## src/rtl/cla_carry_sequencer.sv

```systemverilog
// Multi-cycle group carry-lookahead: resolves GROUP carries per clock for a WIDTH-bit PFA row.
// Optional overflow flag V built only when CLA_CARRY_SEQUENCER_OVF_EN is defined.
module cla_carry_sequencer #(
    parameter int WIDTH = 16,
    parameter int GROUP = 4
) (
    input  logic             CLK,
    input  logic             RST,
    input  logic             START,
    input  logic [WIDTH-1:0] P,
    input  logic [WIDTH-1:0] G,
    input  logic             Cin,
    output logic [WIDTH:0]   C,
    output logic             Cout,
    output logic             BUSY,
    output logic             DONE,
    output logic             V
);

    localparam int NG = WIDTH / GROUP;
    localparam int CW = (NG > 1) ? $clog2(NG) : 1;

    if ((WIDTH % GROUP) != 0 || GROUP < 1) begin : g_bad_group
        $error("cla_carry_sequencer: WIDTH must be an integer multiple of GROUP");
    end

    typedef enum logic [1:0] {S_IDLE, S_RUN, S_FIN} state_t;

    state_t           state_q;
    logic [WIDTH-1:0] p_q, g_q;
    logic             gc_q;
    logic [CW-1:0]    cnt_q;
    logic [WIDTH:0]   c_q;
    logic             busy_q, done_q;

    logic [GROUP-1:0] grp_p, grp_g, grp_c;
    logic [WIDTH:0]   c_d;
    logic             last_grp;

    assign last_grp = (cnt_q == CW'(NG - 1));

    always_comb begin
        logic t, acc;
        grp_p = '0;
        grp_g = '0;
        for (int k = 0; k < NG; k++)
            if (cnt_q == CW'(k)) begin
                grp_p = p_q[k*GROUP +: GROUP];
                grp_g = g_q[k*GROUP +: GROUP];
            end
        // Flattened sum-of-products per carry, so each bit is two logic levels from gc.
        for (int i = 0; i < GROUP; i++) begin
            acc = 1'b0;
            for (int k = 0; k <= i; k++) begin
                t = grp_g[k];
                for (int m = k + 1; m <= i; m++) t = t & grp_p[m];
                acc = acc | t;
            end
            t = gc_q;
            for (int m = 0; m <= i; m++) t = t & grp_p[m];
            grp_c[i] = acc | t;
        end
        c_d = c_q;
        for (int k = 0; k < NG; k++)
            if (cnt_q == CW'(k)) c_d[k*GROUP+1 +: GROUP] = grp_c;
    end

`ifdef CLA_CARRY_SEQUENCER_OVF_EN
    logic v_q;
    assign V = v_q;
`else
    assign V = 1'b0;
`endif

    always_ff @(posedge CLK or posedge RST) begin
        if (RST) begin
            state_q <= S_IDLE;
            p_q     <= '0;
            g_q     <= '0;
            gc_q    <= 1'b0;
            cnt_q   <= '0;
            c_q     <= '0;
            busy_q  <= 1'b0;
            done_q  <= 1'b0;
`ifdef CLA_CARRY_SEQUENCER_OVF_EN
            v_q     <= 1'b0;
`endif
        end else begin
            case (state_q)
                S_IDLE: if (START) begin
                    p_q     <= P;
                    g_q     <= G;
                    gc_q    <= Cin;
                    c_q     <= {{WIDTH{1'b0}}, Cin};
                    cnt_q   <= '0;
                    busy_q  <= 1'b1;
`ifdef CLA_CARRY_SEQUENCER_OVF_EN
                    v_q     <= 1'b0;
`endif
                    state_q <= S_RUN;
                end
                S_RUN: begin
                    c_q   <= c_d;
                    gc_q  <= grp_c[GROUP-1];
                    cnt_q <= cnt_q + CW'(1);
                    if (last_grp) begin
                        done_q  <= 1'b1;
`ifdef CLA_CARRY_SEQUENCER_OVF_EN
                        v_q     <= c_d[WIDTH] ^ c_d[WIDTH-1];
`endif
                        state_q <= S_FIN;
                    end
                end
                S_FIN: begin
                    done_q  <= 1'b0;
                    busy_q  <= 1'b0;
                    state_q <= S_IDLE;
                end
                default: state_q <= S_IDLE;
            endcase
        end
    end

    assign C    = c_q;
    assign Cout = c_q[WIDTH];
    assign BUSY = busy_q;
    assign DONE = done_q;

endmodule

```

## config.mk

```make
export PLATFORM = ihp-sg13g2
export DESIGN_NAME = cla_carry_sequencer
export DESIGN_NICKNAME = d
export VERILOG_FILES = /design/src/rtl/cla_carry_sequencer.sv
export SDC_FILE = /design/constraint.sdc
export NUM_CORES = 1
export LEC_CHECK = 0
export BUFFER_PORTS_ARGS = -buffer_cell sg13g2_buf_4
export CAP_MARGIN = 20
export CORE_ASPECT_RATIO = 1.1
export CORE_MARGIN = 30
export CORE_UTILIZATION = 49
export CTS_CLUSTER_SIZE = 5
export DETAILED_ROUTE_END_ITERATION = 6
export PLACE_DENSITY = 0.77
export RECOVER_POWER = 50
export SYNTH_ARGS = -nofsm -noshare
export SYNTH_HDL_FRONTEND = slang
export SYNTH_SLANG_ARGS = --single-unit
export TNS_END_PERCENT = 5
```

## constraint.sdc

```tcl
create_clock -name CLK -period 1.1 [get_ports CLK]
set_input_delay 0.055 -clock CLK [delete_from_list [all_inputs] [get_ports CLK]]
set_output_delay 0.055 -clock CLK [all_outputs]
set_load 0.05 [all_outputs]
```

==> results.py <==
metrics = {
    "grt": {
        "grt_remaining_overflow": 0,
        "grtUsagemetal2_pct": 13.6,
        "top_usage_layer": "Metal2",
        "grt_pass1_wl_um": 14100,
        "grt_max_degree": 9,
        "use_metal3_pct": 7.94,
        "antenna_found_initial": 0,
        "track_usage_pct": 5.22,
        "metal4_usage_pct": 0,
        "grt_pass1_vias": 2064,
    },
    "critical_path": {
        "reg2reg_depth": 7,
        "cp-end-kind": "flip-flop",
        "crit_start": "cnt_q[0]$_DFFE_PP0P_",
        "crit_path_start_kind": "flip-flop",
        "critical_path_class": "reg2reg",
        "r2r_end": "gc_q$_DFFE_PP0P_",
        "crit_fanout": 5,
        "required_ns": 1.22,
        "worstPathArrival_ns": 1.36,
        "crit-reg2reg-launch": "cnt_q[0]$_DFFE_PP0P_",
        "reg2reg_slack_ns": -0.14,
    },
    "cts": {
        "htree_levels": 3,
        "cts_tree": "done",
        "clk_latency_ns": 0.23,
        "root_buffer": "buf_4",
        "cts.sinks": 56,
        "cts_buffers": 9,
        "path_clk_slew_ns": 0.05,
        "clk_path_buf_depth": 2,
    },
    "synthesis": {
        "ys_warn_count": 1,
        "synth-seq-area-share_pct": 60.1,
        "netlist_area_um2": 4560,
        "syn_avg_cell_area_um2": 22.3,
        "synth_xor_area_share_pct": 0,
        "synth_simple_gate_area_share_pct": 8.59,
        "syn_inst": 205,
        "synth_top_area_share_pct": 60.1,
        "synth_area_leaders": "dfrbpq_1 (60%), mux2_1 (18%), nand2_1 (3.0%)",
        "synth_seq_cells": 56,
        "synth_top_cell_by_area": "dfrbpq_1",
        "synth_comb_area_leader": "multiplexers",
        "synth.distinct_cells": 24,
        "syn_nets": 241,
        "synth_mux_area_share_pct": 20.0,
        "synth_compound_area_share_pct": 7.91,
    },
    "routing": {
        "drt_iter0_drc": 85,
        "wl_metal2_um": 5170,
        "drc": 0,
        "wl_metal4_um": 273,
        "via_count": 1954,
        "post_drt_wl_per_cell_um": 27.5,
        "drt_pre_antenna_iters": 4,
        "wl_metal3_um": 3980,
        "vias_per_cell": 5.70,
        "ant_nets": 0,
        "wl_um": 9430,
    },
    "power": {
        "p_seq_share_pct": 51.6,
        "p_comb_share_pct": 40.4,
        "internal_power_mw": 6.17,
        "clockPowerShare_pct": 8.0,
        "p_per_area_nw_per_um2": 1350,
        "power_mw": 8.62,
        "switching_share_pct": 28.5,
        "p_leak_nw": 218,
        "p_sw_mw": 2.45,
        "irDropWorstVdd_uv": 8610,
    },
    "floorplanning": {
        "die_w_um": 152,
        "start_util_pct": 50.6,
        "ios": 57,
        "die_h_um": 161,
        "design.core.area_um2": 9010,
        "taps": 0,
        "rows": 26,
        "die_area_um2": 24500,
    },
    "min_path": {
        "hold_start": "P[0]",
        "holdPathStages": 2,
        "hp-class": "in2reg",
        "whs_endpoint": "p_q[0]$_DFFE_PP0P_",
    },
    "sta": {
        "rsz0062_at_grt": "true",
        "worst_slack_ns": -0.139,
        "skew_ns": 0.00269,
        "max-slew-margin-rel_pct": 90.1,
        "fmax_ghz": 0.807,
        "max_slew.worst_pin.slew_ns": 0.249,
        "slew_viol_final": 0,
        "hold_violations": 0,
        "setup_viol": 13,
        "holdWs_ns": 0.0166,
        "min_period_ns": 1.24,
        "layout_worst_path_cycle_share_pct": 113,
        "drv_fanout": 0,
    },
    "layout": {
        "fin_util_pct": 70.8,
        "n_antenna_cell": 0,
        "drive_above_1_share_pct": 25.9,
        "area_growth_pct": 39.8,
        "fillCellCount": 408,
        "fin_nets": 381,
    },
    "run_status": {
        "status": "complete, but fails checks",
        "violations": "setup timing",
    },
    "flow_run": {
        "timing.max_cap.violations": 0,
    },
    "placed_design": {
        "port_buffers": 55,
        "hpwl_um": 7250,
        "gp_congestion": 0.518,
    },
}
-- worst max-delay path, stage by stage, from the launching register on --
cell	delay [ns]
dfrbpq_2	0.21
buf_1	0.08
mux2_1	0.16
nand3_1	0.04
nand3_1	0.11
a221oi_1	0.21
and3_2	0.23
a21oi_1	0.08
-- metrics by stage --
step | std cells | cell area, um2 | setup TNS, ns | setup slack [ns]
after floorplan | 205 | 4560 | -0.508 | -0.0879
after global placement | 299 | 5660 | -1.70 | -0.189
after detailed placement | 299 | 5660 | -2.18 | -0.225
after CTS | 329 | 6150 | -0.772 | -0.0880
after global routing | 343 | 6380 | -2.36 | -0.231
final | 343 | 6380 | -1.12 | -0.139
-- final cells by class --
cell class	instances	area (um2)	share of cell area (%)
flip-flops and latches	56	2750	43.1
tie cells	1	7.26	0.114
repair buffers	140	1740	27.3
multi-input cells	131	1720	26.9
inverters	6	32.7	0.512
clock buffers	9	131	2.05
-- power by group through the flow --
| stage | registers [mW] | clock network [mW] | logic (mW) |
|---|---|---|---|
| global route | 4.52 | 0.773 | 3.74 |
| CTS | 4.46 | 0.712 | 3.41 |
| global placement | 4.47 | 0 | 3.19 |
| detailed placement | 4.49 | 0 | 3.26 |
| finish | 4.44 | 0.691 | 3.48 |
| floorplan | 4.74 | 0 | 1.89 |
-- state kept, by name (all words and copies together) (netlist names) --
| register | flops |
|---|---|
| BUSY | 1 |
| C | 17 |
| DONE | 1 |
| cnt_q | 2 |
| g_q | 16 |
| gc_q | 1 |
| p_q | 16 |
| state_q | 2 |
-- cell usage after synthesis (all sizes together) --
cell type  number
tielo           1
nor4            1
nor2           11
a22oi           4
nand4           1
a221oi          1
and2            1
and3            1
dfrbpq         56
nor2b           6
nand3           2
o21ai          15
nand3b          1
a21oi          10
nand2          19
mux2           44
buf            11
inv             6
mux4            3
a21o            6
nand2b          5
-- worst max path at each step --
stage	end	slack, ns	cells past startpoint
after floorplan	C[12]$_DFFE_PP0P_	-0.09	7
after global placement	C[4]$_DFFE_PP0P_	-0.19	7
after detailed placement	C[4]$_DFFE_PP0P_	-0.22	7
after CTS	C[4]$_DFFE_PP0P_	-0.09	8
after global routing	C[4]$_DFFE_PP0P_	-0.23	7
final	gc_q$_DFFE_PP0P_	-0.14	7
-- placed cells by master, fill, tap and decap left out, types with 2 or more instances in the layout --
| cell | netlist | layout |
|---|---|---|
| a21oi_2 | 0 | 2 |
| o21ai_1 | 15 | 15 |
| mux2_1 | 44 | 44 |
| buf_1 | 4 | 42 |
| nand2_1 | 19 | 18 |
| dfrbpq_1 | 56 | 54 |
| nand2b_1 | 5 | 4 |
| a22oi_1 | 4 | 4 |
| dlygate4sd3_1 | 0 | 31 |
| nor2_2 | 0 | 4 |
| buf_2 | 5 | 9 |
| a21oi_1 | 10 | 8 |
| nor2b_1 | 6 | 5 |
| nand3_1 | 2 | 2 |
| nor2_1 | 11 | 7 |
| inv_1 | 6 | 6 |
| a21o_1 | 6 | 6 |
| dfrbpq_2 | 0 | 2 |
| mux4_1 | 3 | 3 |
| buf_4 | 1 | 65 |
-- kinds of logic (layout without fill, tap and decap cells) --
group	count (synthesis)	count (layout)
compound gates	36	36
simple gates	48	48
mux	47	47
buf+inv	17	155
flops	56	56
other cells	1	1
-- per-layer routing --
metal | share of wire (%) | vias up
Metal5 | 0 | -
Metal4 | 2.9 | 0
Metal3 | 42 | 44
Metal2 | 55 | 864
Metal1 | - | 1046
-- what timing repair did --
item | in CTS | in global routing
hold buffers | 17 | 14
cloned | 0 | 0
resized for setup | 13 | 5
setup endpoints to repair | 17 | 45
pin swaps | 9 | 5
setup buffers | 4 | 0
hold endpoints to repair | 17 | 14
No activity file was read; power rests on OpenSTA's default activity.
